File: config.mk
export PLATFORM = ihp-sg13g2
export DESIGN_NAME = imem_loader
export DESIGN_NICKNAME = d
export VERILOG_FILES = /design/src/rtl/imem_loader_pkg.sv /design/src/rtl/imem_loader_word_assembler.sv /design/src/rtl/imem_loader.sv
export SDC_FILE = /design/constraint.sdc
export NUM_CORES = 1
export LEC_CHECK = 0
export BUFFER_PORTS_ARGS = -buffer_cell sg13g2_buf_1
export CAP_MARGIN = 0
export CORE_UTILIZATION = 50
export DETAILED_ROUTE_END_ITERATION = 12
export PLACE_DENSITY = 0.78
export SLEW_MARGIN = 20
export SYNTH_ARGS = -nofsm -noshare
export SYNTH_HDL_FRONTEND = slang
export SYNTH_SLANG_ARGS = --single-unit
File: constraint.sdc
create_clock -name clk -period 5.3 [get_ports clk]
set_input_delay 0.53 -clock clk [delete_from_list [all_inputs] [get_ports clk]]
set_output_delay 0.53 -clock clk [all_outputs]
set_load 0.05 [all_outputs]
File: src/rtl/imem_loader_pkg.sv
// Shared types and constants for the instruction memory loader.
// Frame: count (big-endian), data words (big-endian), checksum byte.
package imem_loader_pkg;

  typedef enum logic [2:0] {
    ST_CNT_HI = 3'd0,
    ST_CNT_LO = 3'd1,
    ST_DATA   = 3'd2,
    ST_CSUM   = 3'd3,
    ST_DONE   = 3'd4,
    ST_ERROR  = 3'd5
  } state_t;

  localparam int CHK_W          = 8;
  localparam int BYTES_PER_WORD = 4;

  localparam int FLD_CNT_HI = 0;
  localparam int FLD_CNT_LO = 1;
  localparam int FLD_DATA   = 2;
  localparam int FLD_CSUM   = 3;

endpackage

File: src/rtl/imem_loader_word_assembler.sv
// Shifts bytes into a 32-bit big-endian word.
// Pulses word_valid the cycle after the last byte of a word.
module word_assembler
  import imem_loader_pkg::*;
(
  input  logic        clk,
  input  logic        rst,
  input  logic        clr,
  input  logic        byte_en,
  input  logic [7:0]  byte_data,
  output logic [1:0]  byte_cnt,
  output logic        word_valid,
  output logic [31:0] word
);

  localparam logic [1:0] LAST = 2'(BYTES_PER_WORD - 1);

  always_ff @(posedge clk or posedge rst) begin
    if (rst) begin
      byte_cnt   <= '0;
      word_valid <= 1'b0;
      word       <= '0;
    end else if (clr) begin
      byte_cnt   <= '0;
      word_valid <= 1'b0;
      word       <= '0;
    end else begin
      word_valid <= byte_en && (byte_cnt == LAST);
      if (byte_en) begin
        word     <= {word[23:0], byte_data};
        byte_cnt <= byte_cnt + 2'd1;
      end
    end
  end

endmodule

File: src/rtl/imem_loader.sv
// Boot loader: fills instruction memory from a framed byte stream
// and releases the core once the checksum matches.
module imem_loader
  import imem_loader_pkg::*;
#(
  parameter int ADDR_W    = 32,
  parameter int MAX_WORDS = 64,
  parameter int BASE_ADDR = 0
) (
  input  logic              clk,
  input  logic              rst,
  input  logic [7:0]        in_data,
  input  logic              in_valid,
  output logic              in_ready,
  input  logic              restart,
  output logic              mem_wr_en,
  output logic [ADDR_W-1:0] mem_wr_addr,
  output logic [31:0]       mem_wr_data,
  output logic              cpu_hold,
  output logic              done,
  output logic              error
);

  localparam int IDX_W = $clog2(MAX_WORDS + 1);

  state_t             state, state_n;
  logic [7:0]         cnt_hi;
  logic [15:0]        n_words;
  logic [15:0]        n_in;
  logic [IDX_W-1:0]   idx;
  logic [CHK_W-1:0]   acc;
  logic               accept;
  logic               restart_ok;
  logic               last_word;
  logic [1:0]         byte_cnt;

  assign in_ready   = (state != ST_DONE) && (state != ST_ERROR);
  assign accept     = in_valid && in_ready;
  assign restart_ok = restart && !in_ready;
  assign n_in       = {cnt_hi, in_data};
  assign last_word  = (17'(idx) + 17'd1) == 17'(n_words);

  // Address follows the word index, which advances after each write.
  assign mem_wr_addr = ADDR_W'(BASE_ADDR) + (ADDR_W'(idx) << 2);

  word_assembler u_asm (
    .clk        (clk),
    .rst        (rst),
    .clr        (restart_ok),
    .byte_en    (accept && (state == ST_DATA)),
    .byte_data  (in_data),
    .byte_cnt   (byte_cnt),
    .word_valid (mem_wr_en),
    .word       (mem_wr_data)
  );

  always_comb begin
    state_n = state;
    unique case (state)
      ST_CNT_HI: if (accept) state_n = ST_CNT_LO;
      ST_CNT_LO: begin
        if (accept) begin
          if (n_in > 16'(MAX_WORDS)) state_n = ST_ERROR;
          else if (n_in == 16'd0)    state_n = ST_CSUM;
          else                       state_n = ST_DATA;
        end
      end
      ST_DATA: begin
        if (accept && byte_cnt == 2'(BYTES_PER_WORD - 1) && last_word)
          state_n = ST_CSUM;
      end
      ST_CSUM: begin
        if (accept) state_n = (in_data == acc) ? ST_DONE : ST_ERROR;
      end
      ST_DONE:  if (restart) state_n = ST_CNT_HI;
      ST_ERROR: if (restart) state_n = ST_CNT_HI;
      default:  state_n = ST_CNT_HI;
    endcase
  end

  always_ff @(posedge clk or posedge rst) begin
    if (rst) begin
      state    <= ST_CNT_HI;
      cnt_hi   <= '0;
      n_words  <= '0;
      idx      <= '0;
      acc      <= '0;
      cpu_hold <= 1'b1;
      done     <= 1'b0;
      error    <= 1'b0;
    end else begin
      state    <= state_n;
      cpu_hold <= (state_n != ST_DONE);
      done     <= (state_n == ST_DONE);
      error    <= (state_n == ST_ERROR);
      if (accept && state == ST_CNT_HI) cnt_hi <= in_data;
      if (accept && state == ST_CNT_LO) n_words <= n_in;
      if (restart_ok) begin
        idx <= '0;
        acc <= '0;
      end else begin
        if (mem_wr_en) idx <= idx + 1'b1;
        if (accept && state == ST_DATA) acc <= acc + in_data;
      end
    end
  end

endmodule

; ---- After elaboration in Yosys (flattened, before gate mapping)
; Index checks and enable logic that the tools add are counted.
[op_classes]
magnitude_cmp = 1
reduce_logical = 15
eq_ne = 13
muxes = 18
n_addsub = 4
[op_table]
columns = operator, n
row1 = $mux 32, 2
row2 = $mux 3, 6
row3 = $eq 8x16->1, 1
row4 = $gt 16x7->1 const B, 1
row5 = $logic_not 16->1, 1
row6 = $mux 8, 2
row7 = $pmux 3 s5, 1
row8 = $mux 7, 2
row9 = $eq 3x3->1 const B, 4
row10 = $logic_and 1x1->1, 9
row11 = $ne 3x3->1 const B, 3
row12 = $add 7x1->8 const B, 1
row13 = $add 8x8->8, 1
row14 = $eq 8x8->1, 1
row15 = $add 7x1->7 const B, 1
row16 = $eq 3x2->1 const B, 2
row17 = $mux 2, 2
row18 = $reduce_bool 2->1, 2
row19 = $eq 3x1->1 const B, 1
row20 = $logic_not 3->1, 1
row21 = $mux 1, 3
row22 = $add 2x1->2 const B, 1
row23 = $eq 2x2->1 const B, 1
row24 = $reduce_or 2->1, 1
row25 = $logic_not 1->1, 1
[word_totals]
out_inout_bits = 69
in_bits = 12
elab_cells = 62
register_bits = 80

; ---- Logic depth before layout (Yosys ltp)
; Gate-level depths: netlist (run 1).
[depth]
ltp_word = 8
mapped_depth = 9
depth_no_buf = 7

; ---- Modules after synthesis
; From an unflattened synthesis (run 1), not the netlist that was laid out.
[unflattened]
cells_unflattened = 447
hier_area_um2 = 7770.9
[modules_own_cells]
columns = module, seq_area_each_um2, cells_each, area_each_um2, n_inst
row1 = imem_loader, 2204.5, 297, 4902.4, 1
row2 = word_assembler, 1714.6, 150, 2868.6, 1

; ---- Worst setup path after synthesis (run 1)
; OpenSTA, ideal clock, no wires.
[synth_path]
path_type = input to register
start = input port in_data[0]
end = register acc[6]
slack_ps = 3721
path_stages = 9
required_ps = 5181
t_arrival_ps = 1460
n_path_buf = 2
setup_ps = 119
cell_sequence = buf_8 -> a22oi_1 -> or2_1 -> a221oi_1 -> buf_4 -> nor4_1 -> nor4_2 -> nand3b_1 -> a21o_1
[synth_via]
elab_chain_cells = 3
[synth_rtl]
columns = item, line
row1 = start: declaration, imem_loader.sv:12  ; input logic [7:0] in_data,
row2 = $add 8x8->8, imem_loader.sv:103  ; if (accept && state == ST_DATA) acc <= acc + in_data;
row3 = $mux 8, imem_loader.sv:103
row4 = $mux 8, imem_loader.sv:98  ; if (restart_ok) begin
row5 = end signal: assignment, imem_loader.sv:103
row6 = end: declaration, imem_loader.sv:31  ; logic [CHK_W-1:0] acc;
; Every way passes these cells. The select of a mux whose other input is x is not followed.
; A chain may end at the register's enable or synchronous reset.

; ---- Worst setup path after layout (run 1)
[layout_path]
start = input port in_data[3]
end = register acc[6]
; The elaborated chain is that of the path after synthesis.

==> impl_metrics.tcl, run 1 <==
set metrics [dict create \
    finClkSkew_ps 5.06 \
    critical_path.cell_chain "buf_1 > buf_1 > and2_1 > o21ai_1 > a221oi_1 > nor4_1 > nor4_2 > nand3b_1 > a21o_1" \
    grt_pass1_wl_mm 20.9 \
    design.die.area_um2 24000 \
    yosysSeqAreaShare 0.544 \
    min_from "u_asm.word[25]$_DFFE_PP0P_" \
    drc 0 \
    critPathArrivalTime_ps 1990 \
    drive_gt1_frac 0.0514 \
    required_ps 5520 \
    antenna_found_initial 0 \
    cts_setup_buffers 0 \
    core_area_um2 14000 \
    io_pins 81 \
    vias_per_cell 6.05 \
    synth_simple_gate_area_frac 0.146 \
    drt_iter0_markers 175 \
    synth_cell_types 34 \
    antenna_left 0 \
    synthFlopType "dfrbpq_1" \
    synth-compound-area-share 0.106 \
    cts_hold_buffers 0 \
    rows 31 \
    critPathMaxFanout 7 \
    critPathMaxStageDelay_ps 470 \
    clk_latency_ps 330 \
    setup_viol 0 \
    wire_per_inst_um 26.8 \
    grt_max_degree 17 \
    synth_mux_area_frac 0.0604 \
    crit_type "input port to flip-flop" \
    cts_buffers 17 \
    initial_core_util 0.515 \
    crit_path_start_kind "input port" \
    worstReg2RegStart "acc[0]$_DFFE_PP0P_" \
    grt_setup_unrepaired "false" \
    drtPass1Iterations 4 \
    die_h_um 155 \
    drv_cap 0 \
    synth_xor_area_frac 0.0483 \
    avgSynthCellArea_um2 18.1 \
    clkSlewWorstSetupHoldPaths_ps 30 \
    clock-root-buffer "buf_4" \
    yosys_warnings 1 \
    ir_drop_mv 2.14 \
    netlist_instances 399 \
    htreeDepth 4 \
    syn2layout_area_growth_pct 10.5 \
    cp-startpoint "in_data[3]" \
    cts_tree "built" \
    powerDensity_nw_per_um2 215 \
    cts_resized 0 \
    maxSlewViolCount 0 \
    violations "max-fanout violations" \
    fp.dieW_um 155 \
    min_period_ps 1770 \
    setup_ws_ps 3530 \
    synth_comb_area_leader "simple AND/OR/NAND/NOR gates" \
    slew_headroom 0.798 \
    crit_top_cell "buf_1" \
    nets 500 \
    routabilityCongestion 0.548 \
    dp_slack_ps 3210 \
    antenna_cells 0 \
    io_buffers 55 \
    grt_pass1_vias 3079 \
    fin_crit_sh 0.334 \
    dp_hpwl_mm 10.2 \
    cts.sink_count 80 \
    grt_util_all_layers 0.0771 \
    n_tap_cell 0 \
    grt_overflow 0 \
    hold_viol_final 0 \
    drt_wl_total_mm 13.0 \
    num_vias 2942 \
    slowest_stage "a221oi_1" \
    cts_buffer_depth 2 \
    cp-end-kind "flip-flop" \
    syn_area_um2 7210 \
    finalSetupTns_ps 0 \
    drv_fanout 1 \
    ys_ff_latch 80 \
    fmax_mhz 565 \
    status "finished with violations" \
    hold_path.class "flip-flop to flip-flop" \
    p_leak_nw 422 \
    tightest_slew_ps 505 \
]
-- path summary, 6_finish.rpt --
path / to / slack [ps] / cells past startpoint
setup / recovery: acc[6]$_DFFE_PP0P_ / 3530 / 9
hold / removal: u_asm.word[25]$_DFFE_PP0P_ / 300 / 2
setup reg to reg: acc[6]$_DFFE_PP0P_ / 3670 / 7
hold reg to reg: u_asm.word[25]$_DFFE_PP0P_ / 300 / 2
max in group asynchronous: u_asm.word[4]$_DFFE_PP0P_ / 3970 / 5
min in group asynchronous: u_asm.word_valid$_DFF_PP0_ / 550 / 2
-- layer usage --
metal	vias up	global-route usage	routed length, µm
Metal1	1557	-	-
Metal2	1336	0.198	7020
Metal3	49	0.119	5730
Metal4	0	0	262
Metal5	-	0	0
-- stage by stage --
step           cells  hold slack (ps)  area [µm²]   util  power [mW]
3_3_place_gp     469              287        7580  0.541        1.33
4_1_cts          486              303        7970  0.569        1.72
2_1_floorplan    423              269        7380      -        1.28
6_report         486              300        7970  0.569        1.71
5_1_grt          486              323        7970  0.569        1.78
3_5_place_dp     469              293        7580  0.541        1.34
-- state kept, by name, indices dropped and copies added, names as in the netlist --
| name | cells |
|---|---|
| state | 3 |
| n_words | 16 |
| u_asm.word | 32 |
| u_asm.word_valid | 1 |
| acc | 8 |
| idx | 7 |
| cnt_hi | 8 |
| done | 1 |
| cpu_hold | 1 |
| u_asm.byte_cnt | 2 |
| error | 1 |
-- cell usage after synthesis (all sizes together) (4+ instances only) --
master | instances | share of area
and4 | 4 | 0.0081
nand2b | 6 | 0.0076
or2 | 8 | 0.010
and2 | 5 | 0.0063
a22oi | 38 | 0.057
dfrbpq | 80 | 0.54
nand2 | 21 | 0.022
xor2 | 11 | 0.022
a21oi | 6 | 0.0076
nor2 | 29 | 0.030
a21o | 4 | 0.0071
mux2 | 24 | 0.060
nand3 | 9 | 0.011
a221oi | 5 | 0.010
xnor2 | 13 | 0.026
nor2b | 4 | 0.0050
nor3 | 8 | 0.012
inv | 42 | 0.032
o21ai | 19 | 0.024
buf | 43 | 0.063
nor4 | 10 | 0.018
-- cell families after synthesis --
family / after synthesis
xor+xnor: 24
other cells: 1
flops: 80
buf+inv: 85
compound gates: 72
simple gates: 113
mux: 24
-- area by class of cell --
class                           count  area, µm²
Clock buffer                       17        392
Multi-Input combinational cell    233       2600
Timing Repair Buffer               89        646
Inverter                           42        229
Fill cell                         729       6040
Sequential cell                    80       3920
Tie cell                           25        181
-- placed cells by master (no fill, tap or decap), types with 5 or more instances in the layout --
cell type	count
or2_1	8
and2_1	5
nor2_1	27
nor4_1	8
a221oi_1	5
tielo	25
a21oi_1	6
a22oi_1	38
nand2b_1	6
inv_1	42
buf_8	16
dfrbpq_1	80
nor3_1	6
buf_1	89
mux2_1	24
xnor2_1	13
o21ai_1	19
nand3_1	9
xor2_1	11
nand2_1	19
-- critical path, delay by kind of cell --
kind,cells,cell delay [ps]
buf+inv,2,250
simple gates,4,520
compound gates,3,700
-- power by group --
group	internal, mW	total (mW)	switching [mW]
sequential	0.984	1.04	0.0610
combinational	0.126	0.291	0.165
clock	0.227	0.374	0.147
No activity file was read; power rests on OpenSTA's default activity.
==> run 2, diff against run 1 <==
Settings changed: ABC_AREA set to 1, PLACE_DENSITY 0.78 to 0.79.
Clock period 5.3 ns to 1.71 ns, I/O delays scaled along.
==> impl_metrics.tcl, run 2 <==
set metrics [dict create \
    min_from "in_data[3]" \
    die_h_um 152 \
    nFillCells 695 \
    ys_ff_latch 80 \
    yosysTopAreaCellShare 0.576 \
    critPathArrivalTime_ps 1560 \
    io_buffers 55 \
    grt_overflow 0 \
    routabilityCongestion 0.547 \
    holdPathStages 3 \
    rr_endpoint "error$_DFF_PP0_" \
    design.die.area_um2 23000 \
    antenna_found_initial 0 \
    synthFlopType "dfrbpq_1" \
    clk_latency_ps 330 \
    synth_area_leaders "dfrbpq_1, nand2_1, o21ai_1" \
    dp_slack_ps 335 \
    wire_per_inst_um 23.0 \
    antenna_left 0 \
    p_leak_nw 377 \
    powerDensity_nw_per_um2 648 \
    cts_setup_buffers 0 \
    cts_buffers 17 \
    finalNonFillerCells 523 \
    maxSlewViolCount 0 \
    drv_cap 0 \
    synth.most_common_cell "nand2_1" \
    required_ps 1910 \
    num_vias 2923 \
    fin_crit_sh 0.793 \
    setup_ws_ps 355 \
    total_power_mw 5.02 \
    htreeDepth 4 \
    drtPass1Iterations 4 \
    tightest_slew_ps 284 \
    rows 30 \
    avgSynthCellArea_um2 15.8 \
    holdPathEnd "u_asm.word[3]$_DFFE_PP0P_" \
    n_tap_cell 0 \
    slew_headroom 0.887 \
    io_pins 81 \
    drt_wl_total_mm 12.0 \
    grt_setup_unrepaired "false" \
    cts_buffer_depth 2 \
    yosysSeqAreaShare 0.576 \
    min_period_ps 1360 \
    syn_area_um2 6810 \
    drc 0 \
    synth_top_area_cell "dfrbpq_1" \
    finClkSkew_ps 4.47 \
    final_util 0.588 \
    critPathMaxStageDelay_ps 250 \
    clock-root-buffer "buf_4" \
    violations "max-fanout violations" \
    fp.dieW_um 152 \
    grt_max_degree 17 \
    netlist_instances 430 \
    cp-end-kind "flip-flop" \
    cts_hold_buffers 0 \
    syn2layout_area_growth_pct 13.8 \
    initial_core_util 0.517 \
    hold_viol_final 0 \
    clkSlewWorstSetupHoldPaths_ps 30 \
    antenna_cells 0 \
    cts_resized 0 \
    critical_path.cell_chain "nand3_1 > nor2_2 > nand2_2 > xnor2_1 > xnor2_1 > nor2_1 > nand3_1 > a21oi_1" \
    finalSetupTns_ps 0 \
    reg2regPathDepth 8 \
    yosys_warnings 1 \
    hold_ws_ps 103 \
    max_flop_register "u_asm.word" \
    setup_viol 0 \
    grt_util_all_layers 0.0742 \
    dp_hpwl_mm 9.38 \
    grt_pass1_vias 3067 \
    slowest_stage "dfrbpq_1" \
    fmax_mhz 738 \
    critPathMaxFanout 7 \
    drive_gt1_frac 0.0707 \
    drt_iter0_markers 153 \
    synth_cell_types 28 \
    core_area_um2 13200 \
    cts.sink_count 80 \
    grt_pass1_wl_mm 19.5 \
    status "finished with violations" \
    crit_type "flip-flop to flip-flop" \
    reg2reg_slack_ps 350 \
    largest_reg_flops 32 \
    worstReg2RegStart "idx[0]$_DFFE_PP0P_" \
    place_inst 506 \
    cts_tree "built" \
    final_area_um2 7750 \
    crit_path_start_kind "flip-flop" \
    hold_path.class "input port to flip-flop" \
    layout_commonest_cell "nand2_1" \
    drv_fanout 1 \
    ys_top_cells_by_count "nand2_1, dfrbpq_1, o21ai_1" \
    reg_top3 "u_asm.word (32), n_words (16)" \
    nets 537 \
    vias_per_cell 5.59 \
    placed_area_um2 7360 \
    ir_drop_mv 6.63 \
    most-common-layout-cells "nand2_1, buf_1, dfrbpq_1" \
]
==> run 2: changes by cell type after synthesis, moves of 5 or more <==
cell | previous run | this run
mux2_1 | 24 | 1
nand2_2 | 2 | 10
o21ai_1 | 19 | 70
nor4_1 | 8 | 3
a22oi_1 | 38 | 1
nor2_1 | 27 | 21
or2_1 | 8 | 0
nand2_1 | 19 | 94
a221oi_1 | 5 | 0
xnor2_1 | 13 | 8
nand2b_1 | 6 | 1
inv_1 | 42 | 51
==> run 2: worst max-delay path: cells and delay by family, from the launching register on <==
kind                      cells  cell delay (ps)
and+or+nand+nor               5              610
DFF                           1              250
xor gates and xnor gates      2              270
AOI/OAI and AO/OA             1              100
==> run 2: cells by family after synthesis <==
| family | after synthesis | share of synthesized area |
|---|---|---|
| DFF | 80 | 0.576 |
| xor gates and xnor gates | 16 | 0.0341 |
| and+or+nand+nor | 160 | 0.191 |
| muxes | 1 | 0.00267 |
| AOI/OAI and AO/OA | 83 | 0.113 |
| other | 1 | 0.00107 |
| buffers and inverters | 89 | 0.0821 |
==> run 2: cell type report <==
type / instances / area (µm²) / share of cell area
timing repair buffer: 88 / 640 / 0.0827
tie: 25 / 181 / 0.0234
inverter: 53 / 294 / 0.0379
sequential: 80 / 3920 / 0.506
clock buffer: 17 / 392 / 0.0506
multi-input combinational: 260 / 2320 / 0.300
==> run 2: worst max path at each step <==
stage | startpoint | endpoint | slack (ps) | cells after the start
2_1_floorplan | idx[0]$_DFFE_PP0P_ | cpu_hold$_DFF_PP1_ | 360 | 10
3_3_place_gp | in_valid | cpu_hold$_DFF_PP1_ | 410 | 10
3_5_place_dp | in_valid | error$_DFF_PP0_ | 340 | 9
4_1_cts | idx[0]$_DFFE_PP0P_ | error$_DFF_PP0_ | 340 | 8
5_1_grt | state[1]$_DFF_PP0_ | error$_DFF_PP0_ | 210 | 9
6_report | idx[0]$_DFFE_PP0P_ | error$_DFF_PP0_ | 350 | 8
==> run 2: report_power, final <==
group | total (mW) | switching [mW] | internal, mW
clock network | 1.16 | 0.459 | 0.704
registers | 3.09 | 0.119 | 2.98
logic | 0.766 | 0.543 | 0.223
total | 5.02 | 1.12 | 3.90
==> run 2: layer usage <==
layer / global-route usage / up-vias / routed length, µm
Metal3: 0.122 / 48 / 5480
Metal4: 0 / 0 / 293
Metal2: 0.182 / 1307 / 6240
Metal5: 0 / - / 0
Metal1: - / 1568 / -
==> run 3, diff against run 2 <==
Clock period 1.71 ns to 1.4 ns, I/O delays scaled along.
==> impl_metrics.tcl, run 3 (synthesis results as in run 2) <==
set metrics [dict create \
    status "finished with violations" \
    violations "max-fanout violations" \
    ir_drop_mv 12.5 \
    max_flop_register "u_asm.word" \
    clk_latency_ps 330 \
    drive_gt1_frac 0.0955 \
    min_period_ps 1280 \
    cts_tree "built" \
    drc 0 \
    io_buffers 55 \
    cts.sink_count 80 \
    n_tap_cell 0 \
    maxSlewViolCount 0 \
    pwr-share-comb 0.154 \
    wire_per_inst_um 22.5 \
    crit_path_start_kind "flip-flop" \
    core_area_um2 13200 \
    clock-root-buffer "buf_4" \
    drt_wl_total_mm 12.0 \
    largest_reg_flops 32 \
    seq_power_share 0.615 \
    drt_iter0_markers 139 \
    finClkSkew_ps 2.93 \
    hold_path.class "input port to asynchronous set/reset pin" \
    final_util 0.598 \
    p_sw_frac 0.223 \
    tightest_slew_ps 268 \
    most-common-layout-cells "nand2_1, buf_1, dfrbpq_1" \
    grt_setup_unrepaired "true" \
    initial_core_util 0.517 \
    grt_pass1_vias 3078 \
    critPathMaxFanout 4 \
    routabilityCongestion 0.542 \
    required_ps 1600 \
    layout_commonest_cell "nand2_1" \
    io_pins 81 \
    antenna_cells 0 \
    hold_viol_final 0 \
    htreeDepth 4 \
    reg_top3 "u_asm.word (32), n_words (16)" \
    grt_overflow 0 \
    drv_cap 0 \
    switchingPower_mw 1.37 \
    cts_buffers 17 \
    critPathArrivalTime_ps 1480 \
    grt_max_degree 17 \
    fin_crit_sh 0.914 \
    cp-end-kind "flip-flop" \
    num_vias 2944 \
    pwr-share-clk 0.231 \
    fp.dieW_um 152 \
    cts_buffer_depth 2 \
    setup_ws_ps 120 \
    dp_slack_ps 101 \
    clkSlewWorstSetupHoldPaths_ps 30 \
    dp_hpwl_mm 9.47 \
    internal_power_mw 4.79 \
    p_leak_nw 368 \
    grt_pass1_wl_mm 19.1 \
    design.die.area_um2 23000 \
    antenna_found_initial 0 \
    cts_hold_buffers 0 \
    nets 548 \
    drv_fanout 1 \
    total_power_mw 6.16 \
    grt_util_all_layers 0.0721 \
    rows 30 \
    crit_type "flip-flop to flip-flop" \
    fmax_mhz 782 \
    setup_viol 0 \
    vias_per_cell 5.51 \
    hold_ws_ps 53.7 \
    die_h_um 152 \
    slew_headroom 0.893 \
    antenna_left 0 \
    powerDensity_nw_per_um2 782 \
    drtPass1Iterations 4 \
    syn2layout_area_growth_pct 15.7 \
]
## run 3: cell types whose count changed in the layout (fill, tap and decap cells not counted), sizes merged
cell,change
buf,+11
## run 3: repair_timing
item,in CTS,in global routing
setup buffers,0,5
endpoints found under the setup margin,0,7
gates resized for setup,0,9
hold endpoints to repair,0,0
## run 3: worst max-delay path, cell delays in order (launching register included)
cell and delay, ps:
dfrbpq_2 200, nand3_1 110, buf_2 110, nor2_2 70, nand2_2 70, xnor2_1 130
xnor2_1 110, nor2_1 70, nand3_1 160, a21oi_1 110
## run 3: power groups by stage
| stage | logic (mW) | registers (mW) | clock network, mW |
|---|---|---|---|
| final | 0.948 | 3.79 | 1.42 |
| after global routing | 1.06 | 3.81 | 1.53 |
| after CTS | 0.942 | 3.78 | 1.44 |
| after detailed placement | 0.938 | 3.82 | 0 |
| after global placement | 0.910 | 3.81 | 0 |
| after floorplan | 0.655 | 3.82 | 0 |
## run 3: final timing paths
kind / start / end / slack, ps / cells past startpoint
worst max-delay path: idx[2]$_DFFE_PP0P_ / error$_DFF_PP0_ / 120 / 9
worst min-delay path: rst / u_asm.word[3]$_DFFE_PP0P_ / 50 / 2
worst max register to register: idx[2]$_DFFE_PP0P_ / error$_DFF_PP0_ / 120 / 9
worst min register to register: u_asm.word[30]$_DFFE_PP0P_ / u_asm.word[30]$_DFFE_PP0P_ / 290 / 2
max in group asynchronous: rst / error$_DFF_PP0_ / 880 / 4
min in group clk: in_data[3] / n_words[3]$_DFFE_PP0P_ / 60 / 3
## run 3: layer usage
layer,track usage,routed length (µm)
Metal4,0,219
Metal5,0,0
Metal2,0.178,6350
Metal3,0.118,5460
## run 3: final cells by class
class | count | area (µm²)
sequential | 80 | 3920
timing repair buffer | 99 | 746
tie | 25 | 181
clock buffer | 17 | 392
inverter | 53 | 296
fill | 701 | 5300
multi-input combinational | 260 | 2340
## run 3: through the flow
stage,cells,setup TNS (ps),area [µm²]
after global placement,512,0,7420
after CTS,529,0,7810
after floorplan,454,0,6980
after detailed placement,512,0,7420
after global routing,534,-64.3,7880
final,534,0,7880
